### config.mk
export PLATFORM = asap7
export DESIGN_NAME = signed_div_seq
export DESIGN_NICKNAME = d
export VERILOG_FILES = /design/src/rtl/signed_div_seq_pkg.sv /design/src/rtl/signed_div_seq_div_mag.sv /design/src/rtl/signed_div_seq.sv
export SDC_FILE = /design/constraint.sdc
export NUM_CORES = 1
export LEC_CHECK = 0
export BUFFER_PORTS_ARGS = -buffer_cell BUFx3_ASAP7_75t_R
export CAP_MARGIN = 0
export CORE_ASPECT_RATIO = 0.8
export CORE_UTILIZATION = 40
export CORNER = BC
export CTS_CLUSTER_DIAMETER = 30
export DETAILED_ROUTE_END_ITERATION = 8
export HOLD_SLACK_MARGIN = 5.0
export REMOVE_ABC_BUFFERS = 1
export SYNTH_ARGS = -nofsm -noshare
export SYNTH_HDL_FRONTEND = slang
export SYNTH_SLANG_ARGS = --single-unit
### constraint.sdc
# times in ps, capacitances in fF
create_clock -name clk -period 360 [get_ports clk]
set_input_delay 18 -clock clk [delete_from_list [all_inputs] [get_ports clk]]
set_output_delay 18 -clock clk [all_outputs]
set_load 2 [all_outputs]
### src/rtl/signed_div_seq_pkg.sv
// rtl/signed_div_seq_pkg.sv - shared state encoding and sizing helpers for the signed divider
package signed_div_seq_pkg;

  typedef enum logic [1:0] {
    IDLE = 2'd0,
    RUN  = 2'd1,
    FIX  = 2'd2
  } state_t;

  // Bit counter must hold the value WL itself, hence the extra bit.
  function automatic int cnt_width(input int wl);
    return $clog2(wl) + 1;
  endfunction

endpackage

### src/rtl/signed_div_seq_div_mag.sv
// rtl/signed_div_seq_div_mag.sv - two's-complement operand to sign plus unsigned magnitude
module div_mag #(
  parameter int WL = 4
) (
  input  logic [WL-1:0] x,
  output logic          sign,
  output logic [WL-1:0] mag
);

  logic [WL-1:0] neg;

  // The most-negative input negates to itself, which read unsigned is 2^(WL-1).
  assign neg  = '0 - x;
  assign sign = x[WL-1];
  assign mag  = sign ? neg : x;

endmodule

### src/rtl/signed_div_seq.sv
// rtl/signed_div_seq.sv - iterative restoring signed divider, one quotient bit per clock
module signed_div_seq
  import signed_div_seq_pkg::*;
#(
  parameter int WL = 4
) (
  input  logic          clk,
  input  logic          rst_n,
  input  logic          start,
  input  logic [WL-1:0] dividend,
  input  logic [WL-1:0] divisor,
  output logic          busy,
  output logic          done,
  output logic [WL-1:0] quotient,
  output logic [WL-1:0] remainder,
  output logic          div_by_zero,
  output logic          overflow
);

  localparam int CW = cnt_width(WL);
  localparam logic [WL-1:0] MOST_NEG = {1'b1, {(WL-1){1'b0}}};
  localparam logic [WL-1:0] ONE      = {{(WL-1){1'b0}}, 1'b1};

  state_t        state_q, state_d;
  logic [CW-1:0] cnt_q, cnt_d;
  logic [WL:0]   prem_q, prem_d;
  logic [WL-1:0] dvd_q, dvd_d;
  logic [WL-1:0] dsr_q, dsr_d;
  logic [WL-1:0] a_raw_q, a_raw_d;
  logic          sa_q, sa_d, sb_q, sb_d;
  logic          pend_q, pend_d;
  logic          done_q, done_d;
  logic [WL-1:0] quo_q, quo_d, rem_q, rem_d;
  logic          dz_q, dz_d, ovf_q, ovf_d;

  logic          a_sign, b_sign;
  logic [WL-1:0] a_mag, b_mag;
  logic [WL+1:0] shifted;

  div_mag #(.WL(WL)) u_mag_a (.x(dividend), .sign(a_sign), .mag(a_mag));
  div_mag #(.WL(WL)) u_mag_b (.x(divisor),  .sign(b_sign), .mag(b_mag));

  always_comb begin
    state_d = state_q;
    cnt_d   = cnt_q;
    prem_d  = prem_q;
    dvd_d   = dvd_q;
    dsr_d   = dsr_q;
    a_raw_d = a_raw_q;
    sa_d    = sa_q;
    sb_d    = sb_q;
    pend_d  = 1'b0;
    done_d  = pend_q;
    quo_d   = quo_q;
    rem_d   = rem_q;
    dz_d    = dz_q;
    ovf_d   = ovf_q;
    shifted = {prem_q, dvd_q[WL-1]};

    case (state_q)
      IDLE: begin
        if (start) begin
          sa_d    = a_sign;
          sb_d    = b_sign;
          dvd_d   = a_mag;
          dsr_d   = b_mag;
          a_raw_d = dividend;
          prem_d  = '0;
          cnt_d   = CW'(WL);
          state_d = RUN;
        end
      end
      RUN: begin
        // Dividend magnitude register doubles as the quotient shift register.
        if (shifted >= {2'b00, dsr_q}) begin
          prem_d = (WL+1)'(shifted - {2'b00, dsr_q});
          dvd_d  = {dvd_q[WL-2:0], 1'b1};
        end else begin
          prem_d = shifted[WL:0];
          dvd_d  = {dvd_q[WL-2:0], 1'b0};
        end
        cnt_d = cnt_q - CW'(1);
        if (cnt_q == CW'(1)) state_d = FIX;
      end
      FIX: begin
        if (dsr_q == '0) begin
          quo_d = '1;
          rem_d = a_raw_q;
          dz_d  = 1'b1;
          ovf_d = 1'b0;
        end else begin
          quo_d = (sa_q ^ sb_q) ? ('0 - dvd_q) : dvd_q;
          rem_d = sa_q ? ('0 - prem_q[WL-1:0]) : prem_q[WL-1:0];
          dz_d  = 1'b0;
          ovf_d = sb_q && (dsr_q == ONE) && (a_raw_q == MOST_NEG);
        end
        pend_d  = 1'b1;
        state_d = IDLE;
      end
      default: state_d = IDLE;
    endcase
  end

  always_ff @(posedge clk or negedge rst_n) begin
    if (!rst_n) begin
      state_q <= IDLE;
      cnt_q   <= '0;
      prem_q  <= '0;
      dvd_q   <= '0;
      dsr_q   <= '0;
      a_raw_q <= '0;
      sa_q    <= 1'b0;
      sb_q    <= 1'b0;
      pend_q  <= 1'b0;
      done_q  <= 1'b0;
      quo_q   <= '0;
      rem_q   <= '0;
      dz_q    <= 1'b0;
      ovf_q   <= 1'b0;
    end else begin
      state_q <= state_d;
      cnt_q   <= cnt_d;
      prem_q  <= prem_d;
      dvd_q   <= dvd_d;
      dsr_q   <= dsr_d;
      a_raw_q <= a_raw_d;
      sa_q    <= sa_d;
      sb_q    <= sb_d;
      pend_q  <= pend_d;
      done_q  <= done_d;
      quo_q   <= quo_d;
      rem_q   <= rem_d;
      dz_q    <= dz_d;
      ovf_q   <= ovf_d;
    end
  end

  assign busy        = (state_q != IDLE);
  assign done        = done_q;
  assign quotient    = quo_q;
  assign remainder   = rem_q;
  assign div_by_zero = dz_q;
  assign overflow    = ovf_q;

endmodule
-- Word level (Yosys, flattened, before mapping)
Cells that the tools add are included.
- output and inout port bits: 12
- register bits after elaboration: 36
- logic and storage cells: 58
- equality and inequality tests: 7
- bitwise gates (word level): 1
- muxes and demuxes: 20
- order comparisons: 1
- reduce and logical (&&, ||, !) cells: 9
- add/subtract/negate cells: 6
- operators by type and width (kind ; number):
    two-way mux 4 bit ; 7
    subtractor 1 x 4 -> 4 bit (first input constant) ; 4
    two-way mux 5 bit ; 2
    one-hot mux 5 bit (2 select lines) ; 1
    one-hot mux 4 bit (2 select lines) ; 1
    >= comparator 6 x 4 -> 1 bit ; 1
    one-hot mux 3 bit (2 select lines) ; 1
    AND reduction 2 bit ; 3
    subtractor 5 x 4 -> 5 bit ; 1
    equality test 4 x 1 -> 1 bit (second input constant) ; 1
    equality test 4 bit (second input constant) ; 1
    zero test 4 bit ; 1
    two-way mux 1 bit ; 4
    two-way mux 2 bit ; 2
    inequality test 2 bit (second input constant) ; 2
    one-hot mux 2 bit (2 select lines) ; 1
    nonzero test 2 bit ; 2
    equality test 3 x 1 -> 1 bit (second input constant) ; 1
    two-way mux 3 bit ; 1
    subtractor 3 x 1 -> 3 bit (second input constant) ; 1
    equality test 2 x 1 -> 1 bit (second input constant) ; 1
    equality test 2 bit (second input constant) ; 1
    logical AND 1 bit ; 2
    zero test 2 bit ; 1
    bitwise XOR 1 bit ; 1

-- Longest topological paths before layout
Gate-level depths: netlist (run 1).
- depth after elaboration: 4
- depth in mapped cells: 7
- mapped depth without buffers: 7

-- Cells and area by module
From an unflattened synthesis (run 1), not the netlist that was laid out.
- cells, all modules: 220
- area, all modules: 30.808 sq um
- modules (own cells, without submodules) (module ; times used ; cells an instance ; sequential area each (sq um) ; area each (sq um)):
    signed_div_seq ; 1 ; 202 ; 13.647 ; 29.029
    div_mag ; 2 ; 9 ; 0.000 ; 0.889

-- Worst setup path after synthesis (run 1)
OpenSTA, ideal clock, no wires.
- path type: register to register
- from: reg dsr_q[0]
- to: reg prem_q[3]
- library setup time: 5.7 ps
- path slack: 159.6 ps
- data arrival time: 194.7 ps
- cell stages (with the launch flop): 8
- period minus slack after synthesis: 200.4 ps
- required time: 354.3 ps
- cells stage by stage: DFFASRHQNx1 > INVx1 > AND2x2 > FAx1 > AOI21x1 > OA21x2 > AO32x1 > OR3x1
- longest elaborated chain between the ends: 3
- RTL lines (what ; RTL line ; source):
    start, declared ; signed_div_seq.sv:28 ; logic [WL-1:0] dsr_q, dsr_d;
    start signal, assigned ; signed_div_seq.sv:125 ; dsr_q <= dsr_d;
    subtractor 5 x 4 -> 5 bit or >= comparator 6 x 4 -> 1 bit (tied branches) ; signed_div_seq.sv:76, signed_div_seq.sv:75 ;
    two-way mux 5 bit (*) ; signed_div_seq.sv:75 ; if (shifted >= {2'b00, dsr_q}) begin
    one-hot mux 5 bit (2 select lines) (*) ; signed_div_seq.sv:60 ; case (state_q)
    end signal, assigned ; signed_div_seq.sv:123 ; prem_q <= prem_d;
    end, declared ; signed_div_seq.sv:26 ; logic [WL:0] prem_q, prem_d;
Mark *: on every way between the ends. The rest lies on a longest branch, timed or not.
A chain may end at the register's enable or synchronous reset.

-- Final worst setup path (run 1)
Same ends and word-level chain as after synthesis.

==> metrics, run 1 <==
slew at the pin with the worst max-slew slack 121 ps; synth unique cells 34; clock sinks 35; Placer Congestion 0.509; basic-gate share of the synthesized area counting and, or, nand and nor cells 15.1%; Crit path arrival time 252 ps; final-layout worst hold slack 9.71 ps; first drt pass iteration count 4; setup total negative slack 0 ps; routed length on M4 43 um; Total Routing Usage GR 6.24%; number of storage elements in the synthesis netlist 35; critical path endpoint category flip-flop; most common cell in the synthesized netlist DFFASRHQNx1_ASAP7_75t_R; TritonCTS clock tree built; number of buffers inserted to repair setup after CTS 0; number of slew-limit violations in the final report 0; maximum achievable frequency 4.63 GHz; Min-Delay Path Class primary input to flip-flop; Final Cell Area 35.7 um^2; async set-or-reset flop fraction in the synthesized netlist 100%; P_leak 17.1 nW; post-synthesis instance area 29.5 um^2; Syn Inst Count 205; number of rows in the core area 28; Area growth, synth to finish 21.0%; xor-xnor portion of the synthesized cell area 5.98%; latest clock arrival within the worst-skew pair 39 ps; share of final-layout standard cells stronger than drive strength 1 34.7%; H-tree depth reported by CTS 2; TritonCTS Buffers 5; fraction of post-synthesis cell area in the top cell type by area 45.0%; largest family of logic cells by synthesized area compound AO/OA/AOI/OAI gates; wire length of the first global-routing pass 879 um; core region area 72.3 um^2; clock slew at the register clock pins of the worst setup and hold paths 25 ps; leading cell types by total area after synthesis DFFASRHQNx1_ASAP7_75t_R, XNOR2x2_ASAP7_75t_R, AO21x1_ASAP7_75t_R; yosys warns 1; DRC marker count from the first detailed-route iteration 26; die height 9.68 um; vias in the first global route 1840; DIE AREA 112 um^2; drt wl/cell 1.62 um; Setup crit start kind flip-flop; Final Hold Viols 0; clock skew 3.01 ps; M2 Routed Length 236 um; post-CTS sizing 0; complex-gate fraction of the synthesized area 25.1%; Max rail drop VDD 4.39 mV; overall die width 11.6 um; ANT nets after route 0; number of nets in the final layout 288; Top Ports 23; dominant register cell in the synthesized netlist DFFASRHQNx1_ASAP7_75t_R; wire length after detailed routing 541 um; relative slew slack 62.1%; proportion of synthesized chip area in sequential cells 45.0%; Final min period 216 ps; number of remaining DRC errors 0; Post-DP HPWL 396 um; final number of setup-violating endpoints 0; Clk Tree Root Cell BUFx2_ASAP7_75t_R; cell area reported after detailed placement 33.8 um^2; Bufs on Longest Clock Path 2; mean instance size in the synthesized netlist 0.144 um^2; number of buffers inserted by port buffering 22; maximum number of pins on one net before global-route repair 36; share of the clock period used by the worst path 60.0%; M3 wire length 248 um; Max-Cap Viols 0; CP Class flip-flop to flip-flop; Power Density 25800 nW/um^2; RSZ-0062 raised after global routing false; cell type with the highest aggregate area in the netlist DFFASRHQNx1_ASAP7_75t_R; largest fanout on the critical path 5; status completed; average vias per placed instance 6.16; residual overflow from global routing 0; area share of fa/ha/maj cells after synthesis 0.692%; Starting Density 40.8%; number of inserted diodes 0; routed via count 2052; data required time of the worst path 396 ps; Synth top cells by count DFFASRHQNx1_ASAP7_75t_R, INVx1_ASAP7_75t_R, AO21x1_ASAP7_75t_R
==> metal layers <==
metal	vias to the layer above	part of all wire (%)	global-route usage, %
M1	804	-	-
M2	1139	44	14.8
M3	93	46	11.8
M4	16	7.9	2.09
M5	0	2.4	1.78
M6	0	0	0
M7	-	0	0
==> layout make-up <==
type | instances | area, um^2
Fill cell | 412 | 36.6
Timing Repair Buffer | 38 | 3.09
Tie cell | 35 | 1.53
Clock inverter | 1 | 0.0875
Sequential cell | 35 | 13.3
Tap cell | 56 | 1.63
Clock buffer | 7 | 0.671
Multi-Input combinational cell | 127 | 13.8
Inverter | 34 | 1.57
==> worst max-delay path, stage by stage (launching register included) <==
cell and delay, ps:
DFFASRHQNx1_ASAP7_75t_R 57, INVx1_ASAP7_75t_R 18, AND2x2_ASAP7_75t_R 20, FAx1_ASAP7_75t_R 24, AOI21x1_ASAP7_75t_R 21, OA21x2_ASAP7_75t_R 27, AO32x1_ASAP7_75t_R 25, OR3x1_ASAP7_75t_R 21
==> path summary, 6_finish.rpt <==
path                       cells after the start  slack [ps]                 start                 endpoint
setup / recovery                               7         144  dsr_q[0]$_DFFE_PN0P_    prem_q[3]$_DFFE_PN0P_
hold / removal                                 3          10           dividend[0]     dvd_q[0]$_DFFE_PN0P_
setup reg to reg                               7         144  dsr_q[0]$_DFFE_PN0P_    prem_q[3]$_DFFE_PN0P_
hold reg to reg                                1          31      done_d$_DFF_PN0_           done$_DFF_PN0_
max in group asynchronous                      3         314                 rst_n     dsr_q[3]$_DFFE_PN0P_
min in group asynchronous                      3          15                 rst_n  quotient[1]$_DFFE_PN0P_
==> power by group <==
part | total (W) | switching, W | leakage, nW | internal [W]
combinational | 0.000506 | 0.000234 | 12.6 | 0.000272
sequential | 0.000321 | 0.0000824 | 4.00 | 0.000238
clock | 0.0000953 | 0.0000525 | 0.554 | 0.0000428
==> placed cells by master (no fill, tap or decap), types with 2 or more instances in the layout <==
master / count
OA222x2_ASAP7_75t_R: 2
AND4x1_ASAP7_75t_R: 2
DFFASRHQNx1_ASAP7_75t_R: 35
INVx2_ASAP7_75t_R: 3
OA211x2_ASAP7_75t_R: 7
XNOR2x2_ASAP7_75t_R: 11
AO32x1_ASAP7_75t_R: 5
AND2x2_ASAP7_75t_R: 8
TIEHIx1_ASAP7_75t_R: 35
BUFx3_ASAP7_75t_R: 22
AO21x1_ASAP7_75t_R: 20
AOI21x1_ASAP7_75t_R: 7
OAI21x1_ASAP7_75t_R: 6
OR2x2_ASAP7_75t_R: 3
OR3x1_ASAP7_75t_R: 9
AOI22x1_ASAP7_75t_R: 3
INVx1_ASAP7_75t_R: 30
AND3x1_ASAP7_75t_R: 8
INVx4_ASAP7_75t_R: 2
NAND2x1_ASAP7_75t_R: 11
BUFx2_ASAP7_75t_R: 22
NOR2x1_ASAP7_75t_R: 4
OA21x2_ASAP7_75t_R: 11
==> stage by stage <==
| step | worst slack [ps] | power, W | utilization (%) | instances |
|---|---|---|---|---|
| after floorplan | 159 | 0.000738 | - | 231 |
| after global placement | 153 | 0.000826 | 46.7 | 309 |
| after detailed placement | 147 | 0.000827 | 46.7 | 309 |
| after CTS | 144 | 0.000924 | 49.4 | 333 |
| after global routing | 137 | 0.000955 | 49.4 | 333 |
| final | 144 | 0.000921 | 49.4 | 333 |
==> cell families after synthesis <==
kind of cell    Yosys count
other cells               1
xor+xnor                 11
buf+inv                  42
flops                    35
compound gates           66
simple gates             49
fa+ha+maj                 1
==> state kept, by name, indices dropped and copies added, names as in the netlist <==
name and cells:
dsr_q 4, overflow 1, prem_q 5, quotient 4
remainder 4, sb_q 1, cnt_q 3, a_raw_q 4
done 1, dvd_q 4, div_by_zero 1, done_d 1
state_q 2
==> repair_timing <==
item                                   CTS  global route
hold buffers                            16             0
endpoints found under the hold margin   45             0
setup endpoints to repair                0             0
(Power assumes the default switching activity.)
==> run 2, diff against run 1 <==
==> constraint.sdc (replaced) <==
# times in ps, capacitances in fF
create_clock -name clk -period 190 [get_ports clk]
set_input_delay 9.5 -clock clk [delete_from_list [all_inputs] [get_ports clk]]
set_output_delay 9.5 -clock clk [all_outputs]
set_load 2 [all_outputs]
==> run 2 against run 1 <==
Effect of this change:
- final cell count rose by 4.2%
- global-route usage fell by 0.069 points
- die area did not move
- combinational power rose by 100%
- via count rose by 2.6%
- highest routed layer unchanged
==> metrics, run 2 (same netlist as run 1, synthesis figures left out) <==
Starting Density 40.8% (unchanged); fill cell total of the finished layout 408 (-0.97%); post-route insts no fill 347 (+4.2%); routed via count 2106 (+2.6%); TritonCTS Buffers 5 (unchanged); flip-flop count of the largest register after layout 5 (unchanged); P_int 0.00111 W (+100%); share of final-layout standard cells stronger than drive strength 1 37.8% (+3.1 points); data required time of the worst path 225 ps (-171 ps); DRC marker count from the first detailed-route iteration 55 (+110%); largest fanout on the critical path 5 (unchanged); cell count after placement 318 (+2.9%); Max rail drop VDD 9.35 mV (+110%); switching part of the total 38.8% (-1.2 points); maximum achievable frequency 5.34 GHz (+15%); Post-DP HPWL 395 um (-0.48%); wire length of the first global-routing pass 867 um (-1.4%); combinational group share of total power 57.2% (+2.3 points); M4 usage in global routing 2.34% (+0.25 points); clock skew 3.25 ps (+0.248 ps); H-tree depth reported by CTS 2 (unchanged); RSZ-0062 raised after global routing true; DIE AREA 112 um^2 (unchanged); number of inserted diodes 0 (unchanged); Placer Congestion 0.505 (-0.88%); Crit path arrival time 223 ps (-30 ps); Min-Delay Path Class primary input to asynchronous set/reset pin; drt wl/cell 1.52 um (-6.5%); overall die width 11.6 um (unchanged); average vias per placed instance 6.07 (-1.5%); clock sinks 35 (unchanged); maximum number of pins on one net before global-route repair 36 (unchanged); setup total negative slack 0 ps (unchanged); relative slew slack 62.3% (+0.25 points); number of rows in the core area 28 (unchanged); M3 track demand over resource 11.8% (unchanged); Reg power frac 32.1% (-2.7 points); Sequential cell area 13.3 um^2 (unchanged); status completed; final number of setup-violating endpoints 0 (unchanged); Clk Tree Root Cell BUFx2_ASAP7_75t_R; vias in the first global route 1887 (+2.6%); slew at the pin with the worst max-slew slack 121 ps (-0.809 ps); number of slew-limit violations in the final report 0 (unchanged); M2 routing resource usage after global routing 14.4% (-0.43 points); core region area 72.3 um^2 (unchanged); clock network power share 10.7% (+0.4 points); Power Density 49000 nW/um^2 (+90%); Top Ports 23 (unchanged); Total Routing Usage GR 6.17% (-0.069 points); CP Class flip-flop to flip-flop; net switching power 0.000702 W (+90%); Bufs on Longest Clock Path 2 (unchanged); Max-Cap Viols 0 (unchanged); clock slew at the register clock pins of the worst setup and hold paths 25 ps (about the same); Final Cell Area 36.9 um^2 (+3.5%); P_leak 18.2 nW (+6.4%); number of buffers inserted by port buffering 22 (unchanged); gr busiest metal M2; latest clock arrival within the worst-skew pair 38 ps (about the same); ANT nets after route 0 (unchanged); most flop-heavy register prem_q; share of the clock period used by the worst path 98.6% (+39 points); number of remaining DRC errors 0 (unchanged); Area growth, synth to finish 25.3%; first drt pass iteration count 4 (unchanged); wire length after detailed routing 527 um (-2.6%); TritonCTS clock tree built; footprint of the multi-input gates 13.8 um^2 (unchanged); cell area reported after detailed placement 34.5 um^2 (+2.3%); Final Hold Viols 0 (unchanged); Setup crit start kind flip-flop; Final min period 187 ps (-28.6 ps); residual overflow from global routing 0 (unchanged); number of nets in the final layout 302 (+4.9%); critical path endpoint category flip-flop; highest-count cells in the layout ignoring fill and taps DFFASRHQNx1_ASAP7_75t_R, TIEHIx1_ASAP7_75t_R, BUFx3_ASAP7_75t_R, INVx1_ASAP7_75t_R, BUFx2_ASAP7_75t_R; die height 9.68 um (unchanged)
[run 2: changes by cell type in the layout (fill, tap and decap cells not counted), sizes merged]
cell,change
BUF,+14
[run 2: layout make-up]
| cell class | instances | area share (%) |
|---|---|---|
| Clock inverter | 1 | 0.197 |
| Timing Repair Buffer | 52 | 11.5 |
| Multi-Input combinational cell | 127 | 37.4 |
| Tap cell | 56 | 4.42 |
| Sequential cell | 35 | 35.9 |
| Tie cell | 35 | 4.15 |
| Clock buffer | 7 | 2.09 |
| Inverter | 34 | 4.26 |
[run 2: what timing repair did]
action,in CTS,in global routing
setup buffers,0,1
gates resized for setup,0,0
endpoints found under the hold margin,48,1
hold buffers,19,1
setup endpoints to repair,0,3
[run 2: power groups by stage]
stage	Sequential (W)	Clock, W	Combinational (W)
6_report	0.000580	0.000194	0.00103
5_1_grt	0.000589	0.000205	0.00108
4_1_cts	0.000581	0.000196	0.00103
3_5_place_dp	0.000590	0	0.00102
3_3_place_gp	0.000590	0	0.00101
2_1_floorplan	0.000594	0	0.000804
[run 2: through the flow]
| stage | worst slack, ps | hold WS, ps | utilization (%) | total power, W |
|---|---|---|---|---|
| 6_report | 2.57 | 5.17 | 51.1 | 0.00181 |
| 5_1_grt | -1.33 | 5.09 | 51.1 | 0.00187 |
| 3_5_place_dp | 6.08 | 21.3 | 47.8 | 0.00161 |
| 2_1_floorplan | -10.6 | -7.40 | - | 0.00140 |
| 3_3_place_gp | 7.83 | 21.7 | 47.8 | 0.00160 |
| 4_1_cts | 2.46 | 5.84 | 50.9 | 0.00181 |
[run 2: routing by layer]
metal	vias to the layer above	wire length (um)
M6	0	0
M4	14	50
M5	0	11
M2	1154	219
M1	832	-
M7	-	0
M3	106	244
[run 2: worst max-delay path: stages, from the launching register on]
cell and delay [ps]:
DFFASRHQNx1_ASAP7_75t_R 46, INVx1_ASAP7_75t_R 9, AND2x2_ASAP7_75t_R 17, FAx1_ASAP7_75t_R 22, AOI21x1_ASAP7_75t_R 20, OA21x2_ASAP7_75t_R 27
OR3x1_ASAP7_75t_R 21, AO32x1_ASAP7_75t_R 21
[run 2: path summary, 6_finish.rpt]
check                                startpoint                 endpoint  slack [ps]  depth (start not counted)
max                        dsr_q[0]$_DFFE_PN0P_    prem_q[2]$_DFFE_PN0P_           3                          7
min                                       rst_n  quotient[2]$_DFFE_PN0P_           5                          3
max reg2reg                dsr_q[0]$_DFFE_PN0P_    prem_q[2]$_DFFE_PN0P_           3                          7
min reg2reg                    done_d$_DFF_PN0_           done$_DFF_PN0_          31                          1
max in group asynchronous                 rst_n     cnt_q[0]$_DFFE_PN0P_         153                          3
min in group clk                    dividend[3]   a_raw_q[3]$_DFFE_PN0P_           7                          4
==> run 3, diff against run 2 <==
--- a/config.mk
+++ b/config.mk
@@ -16,4 +16,6 @@
 export REMOVE_ABC_BUFFERS = 1
 export SYNTH_ARGS = -nofsm -noshare
 export SYNTH_HDL_FRONTEND = slang
+export SYNTH_HIERARCHICAL = 1
+export SYNTH_MINIMUM_KEEP_SIZE = 0
 export SYNTH_SLANG_ARGS = --single-unit
==> run 3 against run 2 <==
Effect of this change:
- register-to-register slack worse by 2 ps
- sequential power up 3%
- synthesized area increased by 4.5%
- sequential cell count increased by 1
- synthesized cell count grew 7.3%
- utilization increased by 0.59 points
- sequential share of layout area fell by 0.20 points
- highest routed layer unchanged
- critical path type unchanged
==> metrics, run 3 <==
post-layout worst setup margin 0.235 ps (-2.34 ps); wire length after detailed routing 573 um (+8.7%); wire length of the first global-routing pass 956 um (+10%); share of the clock period used by the worst path 99.9% (+1.2 points); Final min period 190 ps (+2.34 ps); most common cell in the synthesized netlist DFFASRHQNx1_ASAP7_75t_R; Bufs on Longest Clock Path 2 (unchanged); Placer Congestion 0.598 (+18%); DRC marker count from the first detailed-route iteration 48 (-13%); start point of the critical path dsr_q[0]$_DFFE_PN0P_; fraction of post-synthesis cell area in the top cell type by area 44.3% (-0.71 points); synth unique cells 36 (+5.9%); Post-DP HPWL 415 um (+5.2%); cell type with the highest aggregate area in the netlist DFFASRHQNx1_ASAP7_75t_R; worst path bufs/invs 1 (unchanged); crit path cell chain INVx1, AND2x2, FAx1, AOI21x1, OA21x2, AO32x1, OR3x2; Crit path arrival time 226 ps (+3 ps); data required time of the worst path 226 ps (about the same); leading cell types by total area after synthesis DFFASRHQNx1_ASAP7_75t_R, AO21x1_ASAP7_75t_R, XNOR2x2_ASAP7_75t_R; worst r2r src dsr_q[0]$_DFFE_PN0P_; Final Hold Viols 0 (unchanged); number of rows in the core area 28 (unchanged); dominant register cell in the synthesized netlist DFFASRHQNx1_ASAP7_75t_R; net switching power 0.000750 W (+6.8%); TritonCTS clock tree built; ANT nets after route 0 (unchanged); post-CTS sizing 0 (unchanged); switching part of the total 39.2% (+0.33 points); Clk Tree Root Cell BUFx2_ASAP7_75t_R; startpoint of the most critical hold path divisor[0]; Max rail drop VDD 10.6 mV (+13%); clock sinks 36 (+2.9%); relative slew slack 61.1% (-1.2 points); CP Class flip-flop to flip-flop; number of slew-limit violations in the final report 0 (unchanged); Top Ports 23 (unchanged); final number of setup-violating endpoints 0 (unchanged); maximum achievable frequency 5.27 GHz (-1.2%); RSZ-0062 raised after global routing true; Crit path largest cell delay 46 ps (about the same); Total Routing Usage GR 6.35% (+0.18 points); number of storage elements in the synthesis netlist 36 (+2.9%); first drt pass iteration count 4 (unchanged); residual overflow from global routing 0 (unchanged); average vias per placed instance 6.23 (+2.6%); Synth top cells by count DFFASRHQNx1_ASAP7_75t_R, INVx1_ASAP7_75t_R, AO21x1_ASAP7_75t_R; critical path endpoint category flip-flop; Setup crit start kind flip-flop; proportion of synthesized chip area in sequential cells 44.3% (-0.71 points); clock network power share 9.5% (-1.2 points); status completed; Max-Cap Viols 0 (unchanged); slowest cell on the critical path DFFASRHQNx1_ASAP7_75t_R; slew at the pin with the worst max-slew slack 125 ps (+3.95 ps); Syn Inst Count 220 (+7.3%); latest clock arrival within the worst-skew pair 39 ps (about the same); core region area 73.9 um^2 (+2.3%); share of final-layout standard cells stronger than drive strength 1 33.3% (-4.5 points); DIE AREA 116 um^2 (+3.6%); top cell family by delay on the critical path compound AO/OA/AOI/OAI gates; number of nets in the final layout 317 (+5.0%); overall die width 11.8 um (+1.8%); pre-CTS setup slack 5.09 ps (-0.992 ps); Power Density 50100 nW/um^2 (+2.4%); drt wl/cell 1.58 um (+4.2%); largest fanout on the critical path 4 (-1); number of remaining DRC errors 0 (unchanged); most flop-heavy register prem_q; Min-Delay Path Class primary input to flip-flop; Power Total 0.00191 W (+5.9%); P_int 0.00117 W (+5.3%); post-synthesis instance area 30.8 um^2 (+4.5%); vias in the first global route 2052 (+8.7%); number of buffers inserted to repair setup after CTS 0 (unchanged); number of buffers inserted by port buffering 22 (unchanged); number of inserted diodes 0 (unchanged); maximum number of pins on one net before global-route repair 37 (+2.8%); mean instance size in the synthesized netlist 0.140 um^2 (-2.6%); clock slew at the register clock pins of the worst setup and hold paths 27 ps (+2 ps); Starting Density 41.7% (+0.89 points); die height 9.85 um (+1.8%); Area growth, synth to finish 24.0%; routed via count 2254 (+7.0%); H-tree depth reported by CTS 2 (unchanged); P_leak 18.8 nW (+3.3%); TritonCTS Buffers 5 (unchanged); flip-flop count of the largest register after layout 5 (unchanged); combinational group share of total power 59.2% (+2.0 points); highest-count cells in the layout ignoring fill and taps DFFASRHQNx1_ASAP7_75t_R, TIEHIx1_ASAP7_75t_R, BUFx3_ASAP7_75t_R, INVx1_ASAP7_75t_R, BUFx2_ASAP7_75t_R; clock skew 3.46 ps (+0.208 ps); async set-or-reset flop fraction in the synthesized netlist 100% (unchanged); yosys warns 34 (+33); Reg power frac 31.3% (-0.8 points)
[run 3: cell count changes after synthesis, sizes merged, moves of 2 or more]
cell,previous run,this run
OR2,3,1
OAI21,6,4
NOR2,4,18
AND3,8,14
OR3,9,6
OA21,11,8
OA222,2,0
AND2,8,5
NAND2,12,8
AO21,20,25
AOI21,7,5
BUF,8,13
[run 3: logic make-up after synthesis]
kind of cell / count (synthesis) / synth area share, %
xor gates and xnor gates: 13 / 6.86
other: 1 / 0.142
AOI/OAI and AO/OA: 62 / 21.8
adders and majority gates: 1 / 0.663
DFF: 36 / 44.3
and+or+nand+nor: 59 / 17.4
buffers and inverters: 48 / 8.85
[run 3: layer usage]
layer / wire [um] / part of all wire (%) / vias to the layer above / track usage [%]
M2: 241 / 42 / 1260 / 15.9
M3: 267 / 47 / 123 / 11.8
M4: 55 / 9.6 / 11 / 2.17
M1: - / - / 860 / -
M6: 0 / 0 / 0 / 0
M5: 8 / 1.4 / 0 / 1.32
M7: 0 / 0 / - / 0
[run 3: metrics by stage]
stage / hold WS, ps / setup TNS, ps / instance area [um^2] / util [%] / std cells
4_1_cts: 5.78 / 0 / 38.2 / 51.7 / 362
5_1_grt: 5.76 / -5.79 / 38.2 / 51.7 / 362
2_1_floorplan: -7.40 / -238 / 31.2 / - / 242
3_3_place_gp: 22.4 / 0 / 36.0 / 48.7 / 334
6_report: 5.92 / 0 / 38.2 / 51.7 / 362
3_5_place_dp: 21.5 / 0 / 36.0 / 48.7 / 334
[run 3: final timing paths]
check / to / slack (ps) / cells after the start
min in group asynchronous: quotient[2]$_DFFE_PN0P_ / 7 / 3
worst max register to register: prem_q[3]$_DFFE_PN0P_ / 0.2 / 7
worst max-delay path: prem_q[3]$_DFFE_PN0P_ / 0.2 / 7
worst min register to register: done$_DFF_PN0_ / 31 / 1
max in group asynchronous: a_raw_q[2]$_DFFE_PN0P_ / 152 / 3
worst min-delay path: dsr_q[0]$_DFFE_PN0P_ / 6 / 4
[run 3: layout make-up]
| class | count | area (um^2) |
|---|---|---|
| clock inverters | 1 | 0.0729 |
| multi-input cells | 135 | 14.4 |
| flip-flops and latches | 36 | 13.6 |
| clock buffers | 7 | 0.671 |
| tie cells | 36 | 1.57 |
| repair buffers | 56 | 4.61 |
| fillers | 429 | 35.7 |
| inverters | 35 | 1.60 |
| well taps | 56 | 1.63 |
[run 3: power by group through the flow]
stage	clock, W	combinational, W	sequential, W
floorplan	0	0.000855	0.000631
global placement	0	0.00111	0.000609
detailed placement	0	0.00112	0.000608
CTS	0.000183	0.00113	0.000598
global route	0.000192	0.00118	0.000609
finish	0.000181	0.00113	0.000599
[run 3: worst reg2reg max path: cells and delay by family, from the launching register on]
kind                       cells  stage delay, ps
AOI/OAI and AO/OA              3              68
DFF                            1              46
and+or+nand+nor                2              41
adders and majority gates      1              22
buffers and inverters          1               9
[run 3: repair_timing]
item / CTS / global route
endpoints found under the hold margin: 47 / 0
setup endpoints to repair: 0 / 3
hold buffers: 20 / 0
